$ cat src/rtl/sparq_pkg.sv
// Shared SPARQ definitions: datapath widths, multiplier latency and the requester tag type.
// Ports: none (package).
// Latency/backpressure: not applicable.
package SPARQ_PKG;

    localparam int FLOAT_SIZE       = 16;   // half-precision float operand/result
    localparam int INT_SIZE         = 4;    // signed integer multiplier operand
    localparam int MULTIPLIER_DELAY = 6;    // fsize_multiplier pipeline depth in cycles

    // Default number of requesters sharing one fsize_multiplier.
    localparam int FMUL_NUM_REQ     = 4;
    localparam int FMUL_TAG_W       = (FMUL_NUM_REQ > 1) ? $clog2(FMUL_NUM_REQ) : 1;

    // Requester index carried alongside each product through the multiplier latency.
    typedef logic [FMUL_TAG_W-1:0] fmul_tag_t;

endpackage

$ cat src/rtl/fmul_result_fifo.sv
// Per-requester result FIFO with occupancy count; pop is ignored while empty.
// Ports: clk/rst, push + push_data, pop, head (oldest entry), count (entries held).
// Latency: a push is visible at head/count the cycle after; no internal backpressure.
module fmul_result_fifo #(
    parameter int WIDTH = 16,
    parameter int DEPTH = 4,
    localparam int PTR_W = (DEPTH > 1) ? $clog2(DEPTH) : 1,
    localparam int CNT_W = $clog2(DEPTH + 1)
) (
    input  logic             clk,
    input  logic             rst,
    input  logic             push,
    input  logic [WIDTH-1:0] push_data,
    input  logic             pop,
    output logic [WIDTH-1:0] head,
    output logic [CNT_W-1:0] count
);

    logic [WIDTH-1:0] mem [DEPTH];
    logic [PTR_W-1:0] wr_ptr;
    logic [PTR_W-1:0] rd_ptr;
    logic             do_pop;

    assign do_pop = pop && (count != '0);
    assign head   = mem[rd_ptr];

    // DEPTH need not be a power of two, so wrap explicitly.
    function automatic logic [PTR_W-1:0] next_ptr(input logic [PTR_W-1:0] p);
        return (p == PTR_W'(DEPTH - 1)) ? '0 : p + PTR_W'(1);
    endfunction

    always_ff @(posedge clk or posedge rst) begin
        if (rst) begin
            wr_ptr <= '0;
            rd_ptr <= '0;
            count  <= '0;
        end else begin
            if (push) begin
                wr_ptr <= next_ptr(wr_ptr);
            end
            if (do_pop) begin
                rd_ptr <= next_ptr(rd_ptr);
            end
            if (push && !do_pop) begin
                count <= count + CNT_W'(1);
            end else if (!push && do_pop) begin
                count <= count - CNT_W'(1);
            end
        end
    end

    // Storage needs no reset: only entries below count are ever presented as valid.
    always_ff @(posedge clk) begin
        if (push) begin
            mem[wr_ptr] <= push_data;
        end
    end

    // The upstream credit scheme must never push into a full FIFO.
    assert property (@(posedge clk) disable iff (rst) push |-> (count != CNT_W'(DEPTH)));

endmodule

$ cat src/rtl/fmul_share_arbiter.sv
// Round-robin share of one fixed-latency float x int multiplier among NUM_REQ requesters.
// Ports: req_* operand handshake in, mul_* to/from the multiplier, res_* per-requester results, err_sync.
// Latency LAT+2 from accept to res_valid; a requester is only granted while it holds a free result credit.
module fmul_share_arbiter
    import SPARQ_PKG::*;
#(
    parameter int NUM_REQ   = FMUL_NUM_REQ,   // must not exceed 2**FMUL_TAG_W
    parameter int RES_DEPTH = 4,
    parameter int LAT       = MULTIPLIER_DELAY
) (
    input  logic                             aclk,
    input  logic                             rst,
    input  logic [NUM_REQ-1:0]               req_valid,
    input  logic [NUM_REQ*FLOAT_SIZE-1:0]    req_a,
    input  logic [NUM_REQ*INT_SIZE-1:0]      req_b,
    output logic [NUM_REQ-1:0]               req_ready,
    output logic                             mul_a_tvalid,
    output logic [FLOAT_SIZE-1:0]            mul_a_tdata,
    output logic                             mul_b_tvalid,
    output logic [INT_SIZE-1:0]              mul_b_tdata,
    input  logic                             mul_result_tvalid,
    input  logic [FLOAT_SIZE-1:0]            mul_result_tdata,
    output logic [NUM_REQ-1:0]               res_valid,
    output logic [NUM_REQ*FLOAT_SIZE-1:0]    res_data,
    input  logic [NUM_REQ-1:0]               res_ready,
    output logic                             err_sync
);

    localparam int CNT_W = $clog2(RES_DEPTH + 1);

    logic [CNT_W-1:0]   in_flight  [NUM_REQ];
    logic [CNT_W-1:0]   fifo_count [NUM_REQ];
    logic [NUM_REQ-1:0] eligible;
    logic [NUM_REQ-1:0] wb_hit;

    fmul_tag_t rr_ptr;
    fmul_tag_t grant_idx;
    fmul_tag_t scan_idx;
    fmul_tag_t issue_tag;
    logic      grant_vld;
    logic      issue_vld;

    logic      tag_vld  [LAT];
    fmul_tag_t tag_pipe [LAT];
    logic      wb_vld;
    fmul_tag_t wb_tag;

    // A requester holds a credit while its in-flight plus queued results leave a FIFO slot free.
    // Registered counts only, so a slot freed by a pop is reusable the following cycle.
    always_comb begin
        eligible = '0;
        for (int i = 0; i < NUM_REQ; i++) begin
            eligible[i] = req_valid[i] && !rst &&
                          ((CNT_W+1)'(in_flight[i]) + (CNT_W+1)'(fifo_count[i]) < (CNT_W+1)'(RES_DEPTH));
        end
    end

    // Scan downward so the last hit, i.e. the one closest to rr_ptr, wins.
    always_comb begin
        grant_vld = 1'b0;
        grant_idx = '0;
        scan_idx  = '0;
        req_ready = '0;
        for (int k = NUM_REQ - 1; k >= 0; k--) begin
            scan_idx = fmul_tag_t'((int'(rr_ptr) + k) % NUM_REQ);
            if (eligible[scan_idx]) begin
                grant_vld = 1'b1;
                grant_idx = scan_idx;
            end
        end
        if (grant_vld) begin
            req_ready[grant_idx] = 1'b1;
        end
    end

    // Issue register feeding both multiplier operand channels; data holds when idle.
    always_ff @(posedge aclk or posedge rst) begin
        if (rst) begin
            issue_vld   <= 1'b0;
            issue_tag   <= '0;
            mul_a_tdata <= '0;
            mul_b_tdata <= '0;
            rr_ptr      <= '0;
        end else begin
            issue_vld <= grant_vld;
            if (grant_vld) begin
                issue_tag   <= grant_idx;
                mul_a_tdata <= req_a[int'(grant_idx)*FLOAT_SIZE +: FLOAT_SIZE];
                mul_b_tdata <= req_b[int'(grant_idx)*INT_SIZE +: INT_SIZE];
                rr_ptr      <= (int'(grant_idx) == NUM_REQ - 1) ? '0 : grant_idx + fmul_tag_t'(1);
            end
        end
    end

    assign mul_a_tvalid = issue_vld;
    assign mul_b_tvalid = issue_vld;

    // Tag delay line: its tail lines up with the multiplier output for the same operation.
    always_ff @(posedge aclk or posedge rst) begin
        if (rst) begin
            for (int s = 0; s < LAT; s++) begin
                tag_vld[s]  <= 1'b0;
                tag_pipe[s] <= '0;
            end
        end else begin
            tag_vld[0]  <= issue_vld;
            tag_pipe[0] <= issue_tag;
            for (int s = 1; s < LAT; s++) begin
                tag_vld[s]  <= tag_vld[s-1];
                tag_pipe[s] <= tag_pipe[s-1];
            end
        end
    end

    assign wb_vld = tag_vld[LAT-1];
    assign wb_tag = tag_pipe[LAT-1];

    // Results arriving without a matching tag are leftovers from before reset and are dropped.
    always_comb begin
        wb_hit = '0;
        if (wb_vld) begin
            wb_hit[wb_tag] = 1'b1;
        end
    end

    always_ff @(posedge aclk or posedge rst) begin
        if (rst) begin
            for (int i = 0; i < NUM_REQ; i++) begin
                in_flight[i] <= '0;
            end
        end else begin
            for (int i = 0; i < NUM_REQ; i++) begin
                case ({req_ready[i], wb_hit[i]})
                    2'b10:   in_flight[i] <= in_flight[i] + CNT_W'(1);
                    2'b01:   in_flight[i] <= in_flight[i] - CNT_W'(1);
                    default: in_flight[i] <= in_flight[i];
                endcase
            end
        end
    end

    // A tagged slot with no multiplier result means the pipelines lost alignment; keep the data anyway.
    always_ff @(posedge aclk or posedge rst) begin
        if (rst) begin
            err_sync <= 1'b0;
        end else if (wb_vld && !mul_result_tvalid) begin
            err_sync <= 1'b1;
        end
    end

    for (genvar i = 0; i < NUM_REQ; i++) begin : g_res
        fmul_result_fifo #(
            .WIDTH (FLOAT_SIZE),
            .DEPTH (RES_DEPTH)
        ) u_fifo (
            .clk       (aclk),
            .rst       (rst),
            .push      (wb_hit[i]),
            .push_data (mul_result_tdata),
            .pop       (res_ready[i]),
            .head      (res_data[i*FLOAT_SIZE +: FLOAT_SIZE]),
            .count     (fifo_count[i])
        );
        assign res_valid[i] = (fifo_count[i] != '0);
    end

endmodule
$ cat config.mk
export PLATFORM = ihp-sg13g2
export DESIGN_NAME = fmul_share_arbiter
export DESIGN_NICKNAME = d
export VERILOG_FILES = /design/src/rtl/sparq_pkg.sv /design/src/rtl/fmul_result_fifo.sv /design/src/rtl/fmul_share_arbiter.sv
export SDC_FILE = /design/constraint.sdc
export NUM_CORES = 1
export LEC_CHECK = 0
export BUFFER_PORTS_ARGS = -buffer_cell sg13g2_buf_1
export CAP_MARGIN = 20
export CORE_MARGIN = 20
export CORE_UTILIZATION = 35
export CTS_CLUSTER_DIAMETER = 80
export DETAILED_ROUTE_END_ITERATION = 7
export GPL_ROUTABILITY_DRIVEN = 0
export PLACE_DENSITY = 0.57
export SLEW_MARGIN = 40
export SYNTH_ARGS = -nofsm -noshare
export SYNTH_HDL_FRONTEND = slang
export SYNTH_SLANG_ARGS = --single-unit
$ cat constraint.sdc
create_clock -name aclk -period 2.6 [get_ports aclk]
set_input_delay 0.13 -clock aclk [delete_from_list [all_inputs] [get_ports aclk]]
set_output_delay 0.13 -clock aclk [all_outputs]
set_load 0.02 [all_outputs]
Word-level counts from Yosys, hierarchy flattened
Memories as Yosys holds them, arrays and structs flattened.
Cells that the tools add are included.
{ "totals": {"ff_bits": 84, "latch_bits": 0, "mem_bits_rw": 256, "mem_bits_ro": 0, "in_bits": 107, "output_inout_bits": 95, "wordCells": 197, "n_memories": 4} }
{ "mem_list": {"columns": ["memory", "depth", "width", "rd", "rd_ports_with_merged_regs", "write_ports", "line", "source"], "rows": [
  ["g_res[0].u_fifo.mem", 4, 16, 1, 0, 1, "fmul_result_fifo.sv:19", "logic [WIDTH-1:0] mem [DEPTH];"],
  ["g_res[1].u_fifo.mem", 4, 16, 1, 0, 1, "fmul_result_fifo.sv:19", null],
  ["g_res[2].u_fifo.mem", 4, 16, 1, 0, 1, "fmul_result_fifo.sv:19", null],
  ["g_res[3].u_fifo.mem", 4, 16, 1, 0, 1, "fmul_result_fifo.sv:19", null]
]} }
{ "op_classes": {"add_sub_neg": 32, "mul": 0, "n_div": 0, "magnitude_cmp": 12, "eq_ne": 17, "shifts": 2, "mux": 51, "bitwise": 0, "n_reduce_logical": 45} }
{ "ops": {"columns": ["operator", "n"], "rows": [
  ["64-bit by 7-bit variable part select with 16-bit output", 1],
  ["2-bit 2-to-1 mux", 13],
  ["3-bit by 1-bit adder with 3-bit output (second input constant)", 8],
  ["2-bit equality test (second input constant)", 12],
  ["3-bit 2-to-1 mux", 8],
  ["3-bit case mux with 2 select lines", 4],
  ["3-bit by 1-bit subtractor with 3-bit output (second input constant)", 8],
  ["1-bit logical AND", 23],
  ["2-bit by 1-bit adder with 2-bit output (second input constant)", 10],
  ["2-bit by 3-bit < comparator with 1-bit output (second input constant)", 6],
  ["1-bit 2-to-1 mux", 18],
  ["3-bit by 3-bit adder with 4-bit output", 4],
  ["4-bit by 3-bit < comparator with 1-bit output (second input constant)", 4],
  ["2-bit nonzero test", 8],
  ["16-bit by 5-bit variable part select with 4-bit output", 1],
  ["3-bit nonzero test", 4],
  ["2-bit by 1-bit equality test with 1-bit output (second input constant)", 5],
  ["1-bit logical NOT", 10],
  ["1-bit binary-select mux with 2-bit select", 4],
  ["4-bit 2-to-1 mux", 2],
  ["2-bit adder (second input constant)", 2],
  ["1-bit demux with 2-bit select", 2],
  ["2-bit by 1-bit greater-or-equal comparator with 1-bit output (second input constant)", 2]
]} }

Depth between registers and ports, before layout
{ "logic_depth": {"ltp_word": 16, "depth_mapped": 12, "mapped_depth_nobuf": 7} }

Hierarchy
Synthesis repeated with hierarchy kept, for this count alone.
{ "hier_totals": {"cells_unflattened": 1017, "hier_area_um2": 28489.5} }
{ "by_module_without_submodules": {"columns": ["module", "n_inst", "cells_per_inst", "area_per_inst_um2", "seq_area_each_um2"], "rows": [
  ["fmul_result_fifo", 4, 196, 5787.9, 3478.2],
  ["fmul_share_arbiter", 1, 233, 5337.8, 2743.4]
]} }

Worst setup path before layout
No wires, ideal clock.
{ "synth_path": {"path_type": "register -> register", "startpoint": "reg g_res[2].u_fifo.count[1]", "endpoint": "reg in_flight[4] in the netlist's numbering", "setup_time_ns": 0.125, "t_arrival_ns": 1.342, "t_required_ns": 2.475, "path_slack_ns": 1.134, "path_stages_with_launch": 11, "path_buffers": 3, "cell_sequence": "dfrbpq_1 buf_8 and3_2 o21ai_1 and2_1 a221oi_1 buf_4 a221oi_1 buf_2 mux2_1 xor2_1"} }
{ "synth_via": {"elab_chain_cells": 16} }
{ "synth_rtl": {"columns": ["item", "line", "source"], "rows": [
  ["from (decl)", "fmul_result_fifo.sv:16", "output logic [CNT_W-1:0] count"],
  ["from (signal assigned)", "fmul_result_fifo.sv:45", "count <= count + CNT_W'(1);"],
  ["from (signal assigned)", "fmul_result_fifo.sv:47", "count <= count - CNT_W'(1);"],
  ["3-bit by 3-bit adder with 4-bit output (*)", "fmul_share_arbiter.sv:54", "((CNT_W+1)'(in_flight[i]) + (CNT_W+1)'(fifo_count[i]) < (CNT_W+1)'(RES_DEPTH));"],
  ["4-bit by 3-bit < comparator with 1-bit output (*)", "fmul_share_arbiter.sv:54", null],
  ["1-bit logical AND (*)", "fmul_share_arbiter.sv:53", "eligible[i] = req_valid[i] && !rst &&"],
  ["1-bit binary-select mux with 2-bit select", "fmul_share_arbiter.sv:66", "if (eligible[scan_idx]) begin"],
  ["1-bit 2-to-1 mux (implied by the code)", "fmul_share_arbiter.sv:66", null],
  ["2-bit 2-to-1 mux (4 in series)", "fmul_share_arbiter.sv:66", null],
  ["2-bit by 3-bit < comparator with 1-bit output (implied by the code) or 2-bit by 1-bit greater-or-equal comparator with 1-bit output (tied branches)", "fmul_share_arbiter.sv:72", "req_ready[grant_idx] = 1'b1;"],
  ["1-bit logical AND (implied by the code)", "fmul_share_arbiter.sv:72", null],
  ["1-bit 2-to-1 mux (implied by the code)", "fmul_share_arbiter.sv:72", null],
  ["1-bit demux with 2-bit select", "fmul_share_arbiter.sv:72", null],
  ["4-bit 2-to-1 mux (*)", "fmul_share_arbiter.sv:71", "if (grant_vld) begin"],
  ["net req_ready[2]", "fmul_share_arbiter.sv:16", "output logic [NUM_REQ-1:0] req_ready,"],
  ["2-bit by 1-bit equality test with 1-bit output or 2-bit equality test (tied branches)", "fmul_share_arbiter.sv:133", "case ({req_ready[i], wb_hit[i]})"],
  ["3-bit case mux with 2 select lines or 2-bit nonzero test (tied branches)", null, null],
  ["to (signal, indexed assignment)", "fmul_share_arbiter.sv:134", "2'b10: in_flight[i] <= in_flight[i] + CNT_W'(1);"],
  ["to (signal, indexed assignment)", "fmul_share_arbiter.sv:135", "2'b01: in_flight[i] <= in_flight[i] - CNT_W'(1);"],
  ["to (signal, indexed assignment)", "fmul_share_arbiter.sv:136", "default: in_flight[i] <= in_flight[i];"],
  ["to (decl)", "fmul_share_arbiter.sv:31", "logic [CNT_W-1:0] in_flight [NUM_REQ];"]
]} }
Mark *: on every way through the listed nets, which the timed path passes. The rest lies on a longest branch. The select of a mux whose other input is x is not followed.
A chain may end at the register's enable or synchronous reset.

Final worst setup path
{ "layout_path": {"startpoint": "reg g_res[0].u_fifo.count[1]", "endpoint": "reg mul_a_tdata[5]"} }
{ "layout_via": {"elab_chain_cells": 10} }
{ "layout_rtl": {"columns": ["item", "line", "source"], "rows": [
  ["from (decl)", "fmul_result_fifo.sv:16", null],
  ["from (signal assigned)", "fmul_result_fifo.sv:45", null],
  ["from (signal assigned)", "fmul_result_fifo.sv:47", null],
  ["3-bit by 3-bit adder with 4-bit output (*)", "fmul_share_arbiter.sv:54", null],
  ["4-bit by 3-bit < comparator with 1-bit output (*)", "fmul_share_arbiter.sv:54", null],
  ["1-bit logical AND (*)", "fmul_share_arbiter.sv:53", null],
  ["1-bit binary-select mux with 2-bit select", "fmul_share_arbiter.sv:66", null],
  ["1-bit 2-to-1 mux (implied by the code)", "fmul_share_arbiter.sv:66", null],
  ["2-bit 2-to-1 mux (4 in series)", "fmul_share_arbiter.sv:66", null],
  ["64-bit by 7-bit variable part select with 16-bit output", "fmul_share_arbiter.sv:88", "mul_a_tdata <= req_a[int'(grant_idx)*FLOAT_SIZE +: FLOAT_SIZE];"],
  ["to (signal assigned)", "fmul_share_arbiter.sv:88", null],
  ["to (decl)", "fmul_share_arbiter.sv:18", "output logic [FLOAT_SIZE-1:0] mul_a_tdata,"]
]} }
Every way passes the cells marked *; elsewhere a longest branch is shown, timed or not. The select of a mux whose other input is x is not followed.

==> results by stage <==
Outcome:
- The flow ran to the end, and the final reports show no timing, DRC or antenna violations.

Floorplanning:
- The core region is 81200 sq um.
- In this run the core area contains 75 standard-cell rows.
- For this configuration, the core starts out at a cell density of 35.5%.
- 202 I/O pins were placed.
- The tap cell count is 0.
- The area enclosed by the die boundary is 107000 sq um.
- Measured along the x axis, the die boundary spans 327 microns.
- The height of the die is 327 microns.

Timing:
- The setup violation total in the final timing report is 0.
- The final cycle utilization of the critical path is 75.9%.
- The tightest hold path in the finished design has a slack of 0.0370 ns.
- At the pin with the least slew margin, the transition time is 0.555 ns.
- Setup repair after global routing left no endpoint under its margin.
- The final count of hold timing violations is 0.
- The max-slew violation count is 0.
- Adding up every negative setup slack in the final design gives 0 ns.
- The smallest clock period supported by the final layout is computed as 1.97 ns.
- The largest clock skew in the final design is 0.00487 ns.
- The maximum clock frequency is 0.507 GHz.
- Measured against its own limit, the worst slew margin works out to 77.9%.
- The number of max-fanout violations in the final report was 0.

Detailed routing:
- Dividing the detail-routed wire length by the instance count gives 31.8 microns.
- In the routed design, unresolved DRC markers number 0.
- The detailed-route wire length is 53700 microns.
- In the routed layout, each cell is associated on average with a via count of 5.90.
- The first detailed-routing pass ran for 4 iterations.
- The number of nets with antenna violations after detailed routing is 0.
- The number of vias after detailed routing is 9961.
- In this run, the number of DRC markers left after iteration 0 of detailed routing was 319.

Final layout:
- The post-synthesis to final-layout area growth is 20.0%.
- The library cell used most frequently in the layout, excluding fill and tap cells, is sg13g2_dfrbpq_1.
- The number of antenna cells inserted is 0.
- The library cells used most frequently in the layout, excluding fill and tap cells, are 340 x sg13g2_dfrbpq_1, 322 x sg13g2_buf_1, 260 x sg13g2_mux2_1.
- The final layout net count is 1788.
- Cells with a size suffix above 1 make up 5.33% of the layout.

Worst setup path:
- STA classifies the critical path endpoint as a flip-flop.
- For the worst flop-to-flop path, the logic depth is 9.
- Along the worst path, the maximum fanout reaches 8.
- The slack of the worst reg-to-reg path is 0.63 ns.
- In this design, the stage delay of the slowest critical-path cell is 0.29 ns.
- The critical path is of the flip-flop to flip-flop type.
- The cell with the largest stage delay on the worst path is sg13g2_buf_1.
- Traced cell by cell, the critical path runs through a22oi_1 > or2_1 > and2_1 > a221oi_1 > buf_1 > and2_1 > buf_1 > a21oi_2 > a221oi_1.
- The start of the worst register-to-register path is g_res[0].u_fifo.count[1].
- Data on the critical path is required at its endpoint by 2.72 ns.
- The worst setup path is launched from a flip-flop.
- The endpoint arrival time on the critical path is 2.10 ns.
- Together, buffers and inverters on the worst path number 2.
- The worst reg2reg path endpoint is mul_a_tdata[5].
- The kind of cell with the highest combined delay along the critical path is compound AO/OA/AOI/OAI gates.

Clocking:
- Clock tree synthesis inserted a total of 53 buffers.
- TritonCTS built the clock tree.
- Clock tree synthesis selected as its root buffer the cell sg13g2_buf_16.
- The H-tree depth reported by CTS is 3.
- The buffer levels on the longest clock path is 3.
- Clock-pin slew was measured on the worst setup and hold paths at 0.02 ns.
- Clock tree synthesis found a total of 340 sinks.
- The later pin in the worst-skew pair is clocked with a latency of 0.27 ns.

Global routing:
- In the global route stage, overall resource usage came out at 6.50%.
- Global routing finished with a remaining overflow of 0.
- The number of global-route vias before repair is 10943.
- The first-pass GRT wire length is 81500 microns.
- The maximum number of pins on one net before global-route repair is 9.
- The number of antenna violations at the first check in global routing is 0.

Yosys:
- The number of storage elements in the synthesis netlist is 340.
- The largest area contributor in the synthesized netlist is sg13g2_dfrbpq_1.
- Yosys attributes the largest share of cell area to sg13g2_dfrbpq_1 58%, sg13g2_mux2_1 16%, sg13g2_mux4_1 8.5%.
- In the synthesized netlist the dominant register cell turns out to be sg13g2_dfrbpq_1.
- Sequential cells were found to cover 57.7% of the synthesized design area.
- The warning count from the yosys run is 1.
- In this run, distinct cell masters in the synthesized netlist total 36.
- A synthesized cell averages 24.7 sq um.
- Summed over its instances, the top area cell type makes up 57.7% of the synthesized netlist area.
- The area of the mapped netlist is 28900 sq um.
- The cell count after synthesis is 1169.

Hold path:
- The startpoint identified for the worst hold timing path is req_a[2].
- The cell depth of the worst min-delay path is 3.
- The endpoint of the worst hold-timing path is mul_a_tdata[2].
- The min-delay analysis places its worst path in the category input port to flip-flop.

Flow run:
- The reported max-cap violation count is 0.

Power and ir drop:
- In this run the power density over the cells is 581 nW/um^2.
- The static leakage is 3.14 uW.
- The peak supply drop is 11.4 mV.

Place:
- The number of port buffers is 201.
- The post-detailed-placement half-perimeter wirelength is 41900 microns.
-- stage by stage --
| stage | utilization (%) | cell area (sq um) | total power (uW) | setup slack, ns | instances |
|---|---|---|---|---|---|
| after global routing | 42.6 | 34600 | 21000 | 0.387 | 1688 |
| after floorplan | - | 30700 | 14100 | 0.715 | 1424 |
| after global placement | 39.2 | 31900 | 15300 | 0.643 | 1621 |
| final | 42.6 | 34600 | 20100 | 0.627 | 1688 |
| after detailed placement | 39.2 | 31900 | 15400 | 0.610 | 1621 |
| after CTS | 42.6 | 34600 | 20400 | 0.510 | 1688 |
-- worst reg2reg max path, stage delays in order, from the launching register on --
cell	delay, ns
sg13g2_dfrbpq_1	0.25
sg13g2_a22oi_1	0.09
sg13g2_or2_1	0.17
sg13g2_and2_1	0.12
sg13g2_a221oi_1	0.23
sg13g2_buf_1	0.18
sg13g2_and2_1	0.22
sg13g2_buf_1	0.29
sg13g2_a21oi_2	0.11
sg13g2_a221oi_1	0.16
-- timing repair --
item / 4_1_cts / 5_1_grt
gates resized for setup: 0 / 0
setup buffers: 0 / 0
hold endpoints to repair: 5 / 0
hold buffers: 5 / 0
-- registers in the layout, summed over array words and instances (netlist names) --
register / flops
in_flight: 12
issue_tag: 2
mul_b_tdata: 4
mul_a_tvalid: 1
g_res.u_fifo.wr_ptr: 8
g_res.u_fifo.mem: 256
err_sync: 1
g_res.u_fifo.rd_ptr: 8
wb_tag: 2
mul_a_tdata: 16
g_res.u_fifo.count: 12
wb_vld: 1
tag_vld: 5
rr_ptr: 2
tag_pipe: 10
-- per-layer routing --
layer,up-vias,wire length [microns],GRT usage (%)
Metal3,83,23500,10.4
Metal5,-,0,0
Metal1,5307,-,-
Metal4,0,788,0.0437
Metal2,4571,29400,16.1
-- kinds of logic after synthesis --
| kind of cell | Yosys count | share of synthesized area [%] |
|---|---|---|
| AOI/OAI and AO/OA | 137 | 5.56 |
| other | 1 | 0.0252 |
| and+or+nand+nor | 176 | 5.31 |
| buffers and inverters | 155 | 4.76 |
| muxes | 324 | 24.8 |
| DFF | 340 | 57.7 |
| xor gates and xnor gates | 36 | 1.81 |
-- how the worst max path moves through the flow --
stage                             startpoint         endpoint  slack, ns  cells after the start
detailed placement                       rst  mul_a_tdata[12]       0.61                      9
floorplan                                rst         err_sync       0.71                      2
finish              g_res[0].u_fifo.count[1]   mul_a_tdata[5]       0.63                      9
global placement                         rst     in_flight[7]       0.64                     10
global route        g_res[0].u_fifo.count[1]     req_ready[3]       0.39                      7
CTS                 g_res[0].u_fifo.count[1]     req_ready[3]       0.51                      7
-- synthesized netlist by cell type, drive strengths merged (3+ instances only) --
library cell	number
a21oi	38
nand2	43
a221oi	27
o21ai	36
mux2	260
inv	23
and4	6
buf	132
and2	11
mux4	64
or2	8
nand4	3
nor2	48
nor3	20
dfrbpq	340
nand2b	6
nor2b	6
nor4	7
xnor2	34
a22oi	7
a21o	29
nand3	12
or3	3
-- where the power goes --
part / internal (uW) / total (uW) / switching (uW)
clock: 3270 / 4870 / 1600
combinational: 2580 / 4800 / 2220
sequential: 9660 / 10500 / 796
-- area by class of cell --
class | instances | area, sq um
multi-input combinational | 673 | 10800
tie | 256 | 1860
inverter | 23 | 125
clock buffer | 59 | 2650
timing repair buffer | 334 | 2500
fill | 4674 | 46600
sequential | 340 | 16700
clock inverter | 3 | 18.1
Power figures use the tool's default switching activity.
